**src/rtl/mcu_pixel_loader.sv**
```systemverilog
// MCU pixel loader: buffers pixel bytes from an MCU in a small FIFO and writes them
// to SRAM port A, one pixel per cycle, while the dithering controller is in its store phase.
module mcu_pixel_loader #(
    parameter int IMAGEX           = 64,
    parameter int IMAGEY           = 64,
    parameter int RGB_SIZE         = 8,
    parameter int FIFO_DEPTH       = 4,
    parameter int IMAGE_SIZE       = IMAGEX * IMAGEY,
    parameter int IMAGE_ADDR_WIDTH = $clog2(IMAGE_SIZE)
) (
    input  logic                        clk,
    input  logic                        rst,
    input  logic [RGB_SIZE-1:0]         mcu_data,
    input  logic                        mcu_valid,
    output logic                        mcu_ready,
    input  logic                        store_sram,
    output logic                        MCU_TX_RDY,
    output logic                        wr_en,
    output logic [IMAGE_ADDR_WIDTH-1:0] wr_addr,
    output logic [RGB_SIZE-1:0]         wr_data,
    output logic                        load_done,
    output logic                        seq_err
);
    localparam int PW = $clog2(FIFO_DEPTH);
    localparam int AW = IMAGE_ADDR_WIDTH;
    localparam logic [PW:0]   DEPTH_C   = (PW+1)'(FIFO_DEPTH);
    localparam logic [AW:0]   SIZE_C    = (AW+1)'(IMAGE_SIZE);
    localparam logic [AW-1:0] LAST_ADDR = AW'(IMAGE_SIZE - 1);
    localparam logic [PW-1:0] PTR_ONE   = PW'(1);
    localparam logic [PW:0]   CNT_ONE   = (PW+1)'(1);
    localparam logic [AW-1:0] ADDR_ONE  = AW'(1);
    localparam logic [AW:0]   ACC_ONE   = (AW+1)'(1);

    typedef enum logic [1:0] {IDLE, FILL, WRITE, DONE} state_t;

    state_t                state_q, state_d;
    logic [RGB_SIZE-1:0]   fifo_q [FIFO_DEPTH];
    logic [PW-1:0]         wp_q, rp_q;
    logic [PW:0]           cnt_q, cnt_d;
    logic [AW:0]           acc_q, acc_d;
    logic [AW-1:0]         wr_ptr_q;
    logic                  ready_q, ready_d;
    logic                  tx_rdy_q, wr_en_q, load_done_q, seq_err_q, store_prev_q;
    logic [AW-1:0]         wr_addr_q;
    logic [RGB_SIZE-1:0]   wr_data_q;
    logic                  push, pop, frame_clr, err_d;

    // Handshake: a byte moves on every rising edge where mcu_valid and mcu_ready are both 1;
    // mcu_ready is a register, so it never depends on mcu_valid or store_sram in the same cycle.
    always_comb begin
        push      = mcu_valid && ready_q;
        pop       = (state_q == WRITE) && store_sram && (cnt_q != '0);
        frame_clr = (state_q == DONE) && !store_sram;
        err_d     = ((state_q == WRITE) && store_prev_q && !store_sram) ||
                    ((state_q == IDLE) && store_sram);

        state_d = state_q;
        case (state_q)
            IDLE:    if (push) state_d = FILL;
            FILL:    if (store_sram) state_d = WRITE;
            WRITE:   if (pop && (wr_ptr_q == LAST_ADDR)) state_d = DONE;
            DONE:    if (!store_sram) state_d = IDLE;
            default: state_d = IDLE;
        endcase

        cnt_d = cnt_q;
        if (frame_clr) begin
            cnt_d = '0;
        end else if (push && !pop) begin
            cnt_d = cnt_q + CNT_ONE;
        end else if (pop && !push) begin
            cnt_d = cnt_q - CNT_ONE;
        end

        acc_d = acc_q;
        if (frame_clr) begin
            acc_d = '0;
        end else if (push && (acc_q != SIZE_C)) begin
            acc_d = acc_q + ACC_ONE;
        end

        ready_d = (cnt_d < DEPTH_C) && (acc_d < SIZE_C) && (state_d != DONE);
    end

    // Storage has no reset: reads are gated by the count, which does reset.
    always_ff @(posedge clk) begin
        if (push) fifo_q[wp_q] <= mcu_data;
    end

    always_ff @(posedge clk) begin
        if (rst) begin
            state_q      <= IDLE;
            cnt_q        <= '0;
            acc_q        <= '0;
            wp_q         <= '0;
            rp_q         <= '0;
            wr_ptr_q     <= '0;
            ready_q      <= 1'b0;
            tx_rdy_q     <= 1'b0;
            wr_en_q      <= 1'b0;
            wr_addr_q    <= '0;
            wr_data_q    <= '0;
            load_done_q  <= 1'b0;
            seq_err_q    <= 1'b0;
            store_prev_q <= 1'b0;
        end else begin
            state_q      <= state_d;
            cnt_q        <= cnt_d;
            acc_q        <= acc_d;
            ready_q      <= ready_d;
            tx_rdy_q     <= (state_d == FILL) || (state_d == WRITE);
            seq_err_q    <= seq_err_q || err_d;
            store_prev_q <= store_sram;
            wr_en_q      <= pop;
            load_done_q  <= pop && (wr_ptr_q == LAST_ADDR);
            if (pop) begin
                wr_addr_q <= wr_ptr_q;
                wr_data_q <= fifo_q[rp_q];
            end
            if (frame_clr) begin
                wp_q     <= '0;
                rp_q     <= '0;
                wr_ptr_q <= '0;
            end else begin
                if (push) wp_q <= wp_q + PTR_ONE;
                if (pop) begin
                    rp_q <= rp_q + PTR_ONE;
                    if (wr_ptr_q != LAST_ADDR) wr_ptr_q <= wr_ptr_q + ADDR_ONE;
                end
            end
        end
    end

    assign mcu_ready  = ready_q;
    assign MCU_TX_RDY = tx_rdy_q;
    assign wr_en      = wr_en_q;
    assign wr_addr    = wr_addr_q;
    assign wr_data    = wr_data_q;
    assign load_done  = load_done_q;
    assign seq_err    = seq_err_q;
endmodule

```
**config.mk**
```make
export PLATFORM = asap7
export DESIGN_NAME = mcu_pixel_loader
export DESIGN_NICKNAME = d
export VERILOG_FILES = /design/src/rtl/mcu_pixel_loader.sv
export SDC_FILE = /design/constraint.sdc
export NUM_CORES = 1
export LEC_CHECK = 0
export BUFFER_PORTS_ARGS = -buffer_cell BUFx4_ASAP7_75t_R
export CORE_ASPECT_RATIO = 1.25
export CORE_UTILIZATION = 30
export CORNER = BC
export CTS_CLUSTER_SIZE = 12
export DETAILED_ROUTE_END_ITERATION = 8
export PLACE_DENSITY = 0.47
export SLEW_MARGIN = 10
export SYNTH_ARGS = -nofsm -noshare
export SYNTH_HDL_FRONTEND = slang
export SYNTH_SLANG_ARGS = --single-unit
```
**constraint.sdc**
```tcl
# times in ps, capacitances in fF
create_clock -name clk -period 310 [get_ports clk]
set_input_delay 46.5 -clock clk [delete_from_list [all_inputs] [get_ports clk]]
set_output_delay 46.5 -clock clk [all_outputs]
set_load 10 [all_outputs]
```
==> flow_metrics.env, run 1 <==
export IMPL_synth_warnings=1
export IMPL_grt_m2_usage_pct=11.2
export IMPL_dp_hpwl_um=745
export IMPL_holdBufCountCts=0
export IMPL_die_x_um=14.7
export IMPL_fin_hold_ws_ps=11.8
export IMPL_synth_area_um2=60.3
export IMPL_clockRootBuffer="BUFx4"
export IMPL_ys_seq_area_share_pct=44.5
export IMPL_max_stage_delay_ps=69
export IMPL_critPathTopFamily="flip-flops"
export IMPL_viasPerCell=6.16
export IMPL_fin_crit_ps=227
export IMPL_route_vias_total=3746
export IMPL_leakage_uw=0.0424
export IMPL_clk_latency_ps=50
export IMPL_drt_iter0_drc=42
export IMPL_slowest_stage="DFFHQNx1"
export IMPL_clockBufferDepth=2
export IMPL_initial_core_util_pct=30.5
export IMPL_hold_violations=0
export IMPL_criticalPathCategory="reg -> reg"
export IMPL_powerDensity_nw_per_um2=14000
export IMPL_busiest_layer="M2"
export IMPL_io_pins=37
export IMPL_ctsHtreeMaxLevel=3
export IMPL_synthCells=463
export IMPL_grt_ovfl_total=0
export IMPL_grt_setup_unrepaired="no"
export IMPL_swShare_pct=27.7
export IMPL_setup_viol=0
export IMPL_drtPass1Iterations=2
export IMPL_grtUsagem4_pct=1.44
export IMPL_clkPwrFrac_pct=28.4
export IMPL_grt_max_degree=30
export IMPL_port_buffers=36
export IMPL_diodes=0
export IMPL_setup_tns_ps=0
export IMPL_hold_path_class="in -> reg"
export IMPL_clk_pin_slew_ps=22
export IMPL_combPwrFrac_pct=14.7
export IMPL_postRouteAntennaNets=0
export IMPL_tightest_slew_ps=115
export IMPL_internal_power_uw=684
export IMPL_crit_chain="INVx1 > AND4x1 > BUFx3 > OA211x2 > XNOR2x2 > AND2x2"
export IMPL_placed_cells=592
export IMPL_cts_resized=0
export IMPL_grt_pass1_wl_mm=1.72
export IMPL_cp_num_buf_inv=2
export IMPL_syn_nets=475
export IMPL_syn_area_per_cell_um2=0.130
export IMPL_cts_tree="done"
export IMPL_cts_sinks=92
export IMPL_worstPathArrival_ps=270
export IMPL_cts_made_buffers=9
export IMPL_pwr_share_seq_pct=56.9
export IMPL_fin_cells=608
export IMPL_maxSlewViolCount=0
export IMPL_ir_drop_v=0.00239
export IMPL_dieArea_um2=262
export IMPL_status="completed"
export IMPL_max_cap_viol_count=0
export IMPL_max_freq_ghz=4.41
export IMPL_fillers=936
export IMPL_fin_crit_sh_pct=73.1
export IMPL_yosys_register_bits=92
export IMPL_grt_usage_pct=5.16
export IMPL_p_sw_uw=263
export IMPL_slew_headroom_pct=64.0
export IMPL_wl_per_cell_um=1.74
export IMPL_skew_ps=3.80
export IMPL_cp_required_ps=353
export IMPL_critPathCaptureType="flip-flop"
export IMPL_synth_distinct_cells=32
export IMPL_wl_mm=1.06
export IMPL_core_area_um2=198
export IMPL_start_kind="flip-flop"
export IMPL_area_growth_pct=12.0
export IMPL_dieHeight_um=17.8
export IMPL_rows=58
export IMPL_drive_gt1_share_pct=33.3
export IMPL_postCtsSetupRepairBufs=0
export IMPL_final_nets=499
export IMPL_grt_pass1_vias=3522
export IMPL_drc=0
export IMPL_routabilityCongestion=0.506
export IMPL_use_m3_pct=10.5
export IMPL_crit_fanout=24
==> metrics by stage <==
stage / utilization [%] / setup WS (ps) / total power (uW) / area, um^2
final: 34.1 / 83.4 / 947 / 67.5
after global routing: 34.1 / 75.9 / 975 / 67.5
after CTS: 34.1 / 83.8 / 953 / 67.5
after detailed placement: 33.2 / 83.7 / 697 / 65.6
after global placement: 33.2 / 84.2 / 696 / 65.6
after floorplan: - / 84.9 / 680 / 60.3
==> area by class of cell <==
cell class                      count  area (um^2)  area share [%]
Sequential cell                    92         26.8            39.7
Tap cell                          116         3.38            5.01
Clock inverter                      5        0.758            1.12
Timing Repair Buffer               43         4.29            6.35
Multi-Input combinational cell    280         28.4            42.1
Inverter                           61         2.68            3.97
Clock buffer                       11         1.11            1.64
==> power by group through the flow <==
stage | sequential [uW] | clock, uW | combinational (uW)
floorplan | 552 | 0 | 127
global placement | 557 | 0 | 139
detailed placement | 557 | 0 | 140
CTS | 539 | 274 | 140
global route | 541 | 287 | 147
finish | 538 | 269 | 139
==> sequential cells by signal (all words and copies together) (netlist names) <==
signal	count
wp_q	2
MCU_TX_RDY	1
wr_addr	12
state_q	2
cnt_q	3
wr_data	8
store_prev_q	1
mcu_ready	1
fifo_q	32
acc_q	13
wr_ptr_q	12
seq_err	1
rp_q	2
load_done	1
wr_en	1
==> cells in the final DEF, fill, tap and decap left out, types with 2 or more instances in the layout <==
cell type and instances:
NAND3x1 4, OR3x1 11, AO21x1 23, INVx1 60
AND4x1 5, AND3x1 19, DFFHQNx1 92, NOR3x1 3
XNOR2x2 5, XOR2x2 4, NOR2x1 18, BUFx4 45
OR5x1 3, AND5x1 2, OAI21x1 8, OA21x2 35
NAND2x1 62, INVx6 2, AND2x2 19, OR4x1 9
BUFx3 7, OA211x2 34, AOI21x1 5, AOI211x1 2
OR2x2 3
==> metal layers <==
metal | vias up | part of all wire [%] | routed length [um]
M1 | 1581 | - | -
M2 | 2034 | 41 | 437
M3 | 102 | 51 | 534
M4 | 29 | 5.1 | 54
M5 | 0 | 2.7 | 28
M6 | 0 | 0 | 0
M7 | - | 0 | 0
==> synth_stat cells <==
| cell | instances | area, um^2 |
|---|---|---|
| OR3x1 | 11 | 0.962 |
| INVx1 | 60 | 2.62 |
| OAI21x1 | 8 | 0.933 |
| AOI211x1 | 2 | 0.350 |
| NOR3x1 | 3 | 0.481 |
| OR2x2 | 3 | 0.262 |
| BUFx3 | 3 | 0.262 |
| OR4x2 | 1 | 0.117 |
| NAND3x1 | 4 | 0.642 |
| AO21x1 | 23 | 2.01 |
| XNOR2x1 | 1 | 0.175 |
| OR5x1 | 3 | 0.350 |
| AND2x2 | 19 | 1.66 |
| AND3x1 | 19 | 1.66 |
| OA21x2 | 35 | 3.57 |
| OR5x2 | 1 | 0.131 |
| AO31x2 | 1 | 0.233 |
| XOR2x2 | 4 | 0.642 |
| DFFHQNx1 | 92 | 26.8 |
| AOI21x1 | 5 | 0.583 |
| BUFx2 | 26 | 1.90 |
| NOR2x1 | 18 | 1.57 |
| OR4x1 | 9 | 0.919 |
| AO221x1 | 1 | 0.146 |
| AND5x1 | 2 | 0.233 |
| NAND2x1 | 62 | 5.42 |
| XNOR2x2 | 5 | 0.802 |
| AND4x1 | 5 | 0.510 |
| AND3x2 | 1 | 0.102 |
| INVx2 | 1 | 0.0583 |
| BUFx6f | 1 | 0.146 |
| OA211x2 | 34 | 3.97 |
==> kinds of logic (layout without fill, tap and decap cells) <==
group                  Yosys count  after routing  synth area share, %
AND/OR/NAND/NOR                161            161                 24.9
AO/OA/AOI/OAI                  109            109                 19.6
flip-flops                      92             92                 44.5
buffers and inverters           91            120                 8.27
XOR/XNOR                        10             10                 2.69
==> worst paths after layout <==
kind                            startpoint          end  slack, ps  depth (start not counted)
worst max-delay path            state_q[1]  wr_ptr_q[4]         83                          6
worst min-delay path                   rst      seq_err         12                          2
worst max register to register  state_q[1]  wr_ptr_q[4]         83                          6
worst min register to register     seq_err      seq_err         37                          1
Power figures use the tool's default switching activity.
==> inputs of run 2 (changes only) <==
--- a/config.mk
+++ b/config.mk
@@ -11,7 +11,7 @@
 export CORNER = BC
 export CTS_CLUSTER_SIZE = 12
 export DETAILED_ROUTE_END_ITERATION = 8
-export PLACE_DENSITY = 0.47
+export PLACE_DENSITY = 0.48
 export SLEW_MARGIN = 10
 export SYNTH_ARGS = -nofsm -noshare
 export SYNTH_HDL_FRONTEND = slang
==> constraint.sdc (replaced) <==
# times in ps, capacitances in fF
create_clock -name clk -period 184 [get_ports clk]
set_input_delay 27.6 -clock clk [delete_from_list [all_inputs] [get_ports clk]]
set_output_delay 27.6 -clock clk [all_outputs]
set_load 10 [all_outputs]
==> flow_metrics.env, run 2 (synthesized netlist as in run 1, its figures left out) <==
export IMPL_status="finished with violations"
export IMPL_violations="negative setup slack"
export IMPL_p_sw_uw=491
export IMPL_final_cell_mix="DFFHQNx1 (90), NAND2x1 (60), INVx1 (59)"
export IMPL_clkPwrFrac_pct=29.9
export IMPL_max_cap_viol_count=0
export IMPL_routabilityCongestion=0.523
export IMPL_maxSlewViolCount=0
export IMPL_clk_latency_ps=51
export IMPL_clockRootBuffer="BUFx4"
export IMPL_r2r_start="acc_q[0]"
export IMPL_rows=58
export IMPL_final_nets=562
export IMPL_cts_made_buffers=9
export IMPL_p_total_uw=1660
export IMPL_grt_pass1_wl_mm=1.85
export IMPL_setup_worst_path_start="acc_q[0]"
export IMPL_cp_num_buf_inv=0
export IMPL_grt_max_degree=30
export IMPL_grt_usage_pct=5.52
export IMPL_rr_endpoint="acc_q[10]"
export IMPL_dp_hpwl_um=799
export IMPL_clk_pin_slew_ps=23
export IMPL_drtPass1Iterations=3
export IMPL_max_stage_delay_ps=43
export IMPL_setup_viol=3
export IMPL_grt_pass1_vias=3885
export IMPL_crit_fanout=7
export IMPL_core_area_um2=198
export IMPL_slew_headroom_pct=81.3
export IMPL_slowest_stage="OR5x2"
export IMPL_fin_crit_sh_pct=105
export IMPL_hold_path_class="in -> reg"
export IMPL_ctsHtreeMaxLevel=3
export IMPL_clockBufferDepth=2
export IMPL_criticalPathCategory="reg -> reg"
export IMPL_final_area_um2=74.8
export IMPL_largest_register="fifo_q"
export IMPL_final_common_cell="DFFHQNx1"
export IMPL_skew_ps=3.97
export IMPL_initial_core_util_pct=30.5
export IMPL_ir_drop_v=0.00528
export IMPL_wl_mm=1.12
export IMPL_cp_required_ps=227
export IMPL_dieHeight_um=17.8
export IMPL_min_from="rst"
export IMPL_drive_gt1_share_pct=42.7
export IMPL_swShare_pct=29.6
export IMPL_dieArea_um2=262
export IMPL_start_kind="flip-flop"
export IMPL_die_x_um=14.7
export IMPL_fin_util_pct=37.8
export IMPL_combPwrFrac_pct=15.6
export IMPL_drt_iter0_drc=83
export IMPL_postRouteAntennaNets=0
export IMPL_final_setup_worst_slack_ps=-9.71
export IMPL_reg2reg_depth=5
export IMPL_drc=0
export IMPL_critPathCaptureType="flip-flop"
export IMPL_grt_ovfl_total=0
export IMPL_grt_setup_unrepaired="yes"
export IMPL_wl_per_cell_um=1.67
export IMPL_hold_violations=0
export IMPL_biggestRegsByFlops="fifo_q (32), acc_q (13)"
export IMPL_critPathTopFamily="simple AND/OR/NAND/NOR gates"
export IMPL_worstPathArrival_ps=237
export IMPL_port_buffers=36
export IMPL_hold_depth=3
export IMPL_crit_chain="OR4x1 > OR5x2 > OR5x1 > XOR2x2 > AND2x2"
export IMPL_pwr_share_seq_pct=54.5
export IMPL_largest_reg_flops=32
export IMPL_powerDensity_nw_per_um2=22200
export IMPL_place_area_um2=70.5
export IMPL_max_freq_ghz=5.16
export IMPL_hold_path_end="seq_err"
export IMPL_cts_sinks=92
export IMPL_internal_power_uw=1170
export IMPL_area_growth_pct=24.2
export IMPL_route_vias_total=4033
export IMPL_viasPerCell=6.01
export IMPL_leakage_uw=0.0523
export IMPL_cts_tree="done"
export IMPL_fin_crit_ps=194
export IMPL_io_pins=37
export IMPL_diodes=0
export IMPL_r2r_slack_ps=-10
export IMPL_tightest_slew_ps=60.0
==> run 2: power groups by stage <==
stage / clock network (uW) / logic [uW] / registers, uW
global placement: 0 / 253 / 935
finish: 496 / 258 / 904
floorplan: 0 / 216 / 931
global route: 525 / 272 / 909
detailed placement: 0 / 254 / 935
CTS: 503 / 260 / 905
==> run 2: worst max path at each step <==
| stage | cells after the start | slack (ps) | endpoint |
|---|---|---|---|
| after CTS | 5 | -10 | acc_q[10] |
| after global placement | 5 | -13 | mcu_ready |
| final | 5 | -10 | acc_q[10] |
| after floorplan | 5 | -22 | acc_q[10] |
| after detailed placement | 5 | -14 | acc_q[10] |
| after global routing | 5 | -13 | acc_q[10] |
==> run 2: area by class of cell <==
type / count / area, um^2
Clock buffer: 9 / 0.919
Timing Repair Buffer: 106 / 10.3
Multi-Input combinational cell: 280 / 28.9
Tap cell: 116 / 3.38
Fill cell: 984 / 123
Clock inverter: 7 / 1.71
Sequential cell: 92 / 26.9
Inverter: 61 / 2.71
==> run 2: worst reg2reg max path, stage by stage, from the launching register on <==
cell      delay, ps
DFFHQNx1         41
OR4x1            27
OR5x2            43
OR5x1            36
XOR2x2           25
AND2x2           14
==> run 2: through the flow <==
step / instances / setup TNS [ps] / setup slack, ps / hold WS, ps
global route: 671 / -46.2 / -13.4 / 1.92
CTS: 668 / -15.8 / -9.84 / 2.46
finish: 671 / -20.6 / -9.71 / 5.04
detailed placement: 640 / -84.7 / -14.1 / 37.0
floorplan: 463 / -129 / -22.4 / 31.2
global placement: 640 / -77.1 / -13.1 / 36.7
==> run 2: layer usage <==
| metal | wire [um] | vias up | global-route usage (%) |
|---|---|---|---|
| M1 | - | 1706 | - |
| M2 | 467 | 2204 | 11.6 |
| M3 | 576 | 93 | 11.6 |
| M4 | 50 | 30 | 1.57 |
| M5 | 29 | 0 | 2.00 |
| M6 | 0 | 0 | 0 |
| M7 | 0 | - | 0 |
==> run 2: repair_timing <==
action                                 CTS  global route
setup endpoints to repair               15            13
endpoints found under the hold margin   37             0
gates resized for setup                  4             4
hold buffers                             9             0
setup buffers                            3             3
pin swaps                               10            17
==> inputs of run 3 (changes only) <==
==> constraint.sdc (replaced) <==
# times in ps, capacitances in fF
create_clock -name clk -period 184 [get_ports clk]
set_input_delay 27.6 -clock clk [delete_from_list [all_inputs] [get_ports clk]]
set_output_delay 27.6 -clock clk [all_outputs]
set_load 1 [all_outputs]
==> flow_metrics.env, run 3 (synthesized netlist as in run 1, its figures left out) <==
export IMPL_status="finished with violations"
export IMPL_violations="negative setup slack"
export IMPL_fillers=972
export IMPL_hold_violations=0
export IMPL_dieHeight_um=17.8
export IMPL_biggestRegsByFlops="fifo_q (32), acc_q (13)"
export IMPL_setup_tns_ps=-44.7
export IMPL_leakage_uw=0.0530
export IMPL_dieArea_um2=262
export IMPL_tightest_slew_ps=50.5
export IMPL_cp_required_ps=226
export IMPL_crit_fanout=4
export IMPL_rr_endpoint="acc_q[9]"
export IMPL_viasPerCell=5.93
export IMPL_final_nets=567
export IMPL_cts_sinks=92
export IMPL_max_cap_viol_count=0
export IMPL_r2r_start="acc_q[2]"
export IMPL_drive_gt1_share_pct=42.7
export IMPL_diodes=0
export IMPL_critPathTopFamily="simple AND/OR/NAND/NOR gates"
export IMPL_drt_iter0_drc=95
export IMPL_rows=58
export IMPL_grt_max_degree=30
export IMPL_start_kind="flip-flop"
export IMPL_hold_path_class="in -> reg"
export IMPL_largest_reg_flops=32
export IMPL_setup_worst_path_start="acc_q[2]"
export IMPL_cts_made_buffers=9
export IMPL_fin_hold_ws_ps=4.91
export IMPL_grt_usage_pct=5.35
export IMPL_route_vias_total=4012
export IMPL_crit_chain="OR4x1 > OR5x2 > BUFx6f > OR4x2 > NAND2x1 > AND3x1"
export IMPL_slowest_stage="OR5x2"
export IMPL_p_total_uw=1760
export IMPL_criticalPathCategory="reg -> reg"
export IMPL_ctsHtreeMaxLevel=3
export IMPL_fin_crit_ps=196
export IMPL_port_buffers=36
export IMPL_drtPass1Iterations=4
export IMPL_grt_ovfl_total=0
export IMPL_worstPathArrival_ps=237
export IMPL_area_growth_pct=24.2
export IMPL_slew_headroom_pct=84.2
export IMPL_io_pins=37
export IMPL_fin_crit_sh_pct=106
export IMPL_setup_viol=6
export IMPL_cp_num_buf_inv=1
export IMPL_clk_pin_slew_ps=22
export IMPL_clockBufferDepth=2
export IMPL_clk_latency_ps=50
export IMPL_max_freq_ghz=5.11
export IMPL_max_stage_delay_ps=44
export IMPL_wl_per_cell_um=1.61
export IMPL_grt_pass1_wl_mm=1.80
export IMPL_maxSlewViolCount=0
export IMPL_drc=0
export IMPL_postRouteAntennaNets=0
export IMPL_routabilityCongestion=0.536
export IMPL_largest_register="fifo_q"
export IMPL_skew_ps=3.95
export IMPL_core_area_um2=198
export IMPL_worst_path_stages=6
export IMPL_cp_endpoint="acc_q[9]"
export IMPL_grt_pass1_vias=3810
export IMPL_die_x_um=14.7
export IMPL_final_setup_worst_slack_ps=-11.5
export IMPL_powerDensity_nw_per_um2=23600
export IMPL_dp_hpwl_um=787
export IMPL_critPathCaptureType="flip-flop"
export IMPL_final_common_cell="DFFHQNx1"
export IMPL_cts_tree="done"
export IMPL_regArea_um2=26.8
export IMPL_final_cell_mix="DFFHQNx1 (91), NAND2x1 (62), INVx1 (59)"
export IMPL_initial_core_util_pct=30.5
export IMPL_ir_drop_v=0.00773
export IMPL_reg2reg_depth=6
export IMPL_clockRootBuffer="BUFx4"
export IMPL_wl_mm=1.09
export IMPL_r2r_slack_ps=-12
export IMPL_grt_setup_unrepaired="yes"
export IMPL_multi_input_area_um2=28.8
## run 3: cell count changes in the layout (fill, tap and decap cells not counted), sizes merged
cell | before | now
CKINVDC | 4 | 0
BUF | 115 | 124
## run 3: final cells by class
class	instances	share of cell area [%]
repair buffers	111	14.2
clock buffers	13	2.86
flip-flops and latches	92	35.9
inverters	61	3.60
clock inverters	3	0.467
well taps	116	4.52
multi-input cells	280	38.5
## run 3: worst min-delay path by stage
stage                     start            to  depth (start not counted)
floorplan           mcu_data[0]  fifo_q[0][0]                          1
global placement        seq_err       seq_err                          1
detailed placement      seq_err       seq_err                          1
CTS                         rst       seq_err                          3
global route                rst       seq_err                          3
finish                      rst       seq_err                          3
## run 3: repair_timing
item | CTS | global route
endpoints found under the hold margin | 36 | 0
pin swaps | 7 | 11
gates cloned | 0 | 0
setup endpoints to repair | 20 | 17
setup buffers | 2 | 6
hold buffers | 9 | 0
resized for setup | 3 | 2
## run 3: report_power, final
group | leakage, uW | switching (uW) | internal [uW] | total [uW]
Combinational | 0.0365 | 94.4 | 152 | 247
Clock | 0.00221 | 288 | 326 | 615
Sequential | 0.0143 | 49.6 | 853 | 903
Total | 0.0530 | 432 | 1330 | 1760
## run 3: through the flow
step           instance area, um^2  worst slack [ps]  util (%)  cells
2_1_floorplan                 60.6             -22.4         -    463
3_3_place_gp                  70.6             -13.5      35.7    643
3_5_place_dp                  70.6             -14.9      35.7    643
4_1_cts                       74.2             -10.8      37.5    670
5_1_grt                       74.9             -15.3      37.8    676
6_report                      74.9             -11.5      37.8    676
## run 3: worst register-to-register path, stage delays in order (launching register included)
cell	delay [ps]
DFFHQNx1	40
OR4x1	27
OR5x2	44
BUFx6f	16
OR4x2	33
NAND2x1	9
AND3x1	18
## run 3: per-layer routing
metal | share of wire (%) | wire [um] | vias to the layer above | track usage [%]
M6 | 0 | 0 | 0 | 0
M2 | 42 | 463 | 2152 | 11.9
M4 | 5.7 | 62 | 24 | 2.02
M7 | 0 | 0 | - | 0
M3 | 50 | 542 | 120 | 10.8
M1 | - | - | 1716 | -
M5 | 1.9 | 21 | 0 | 1.38
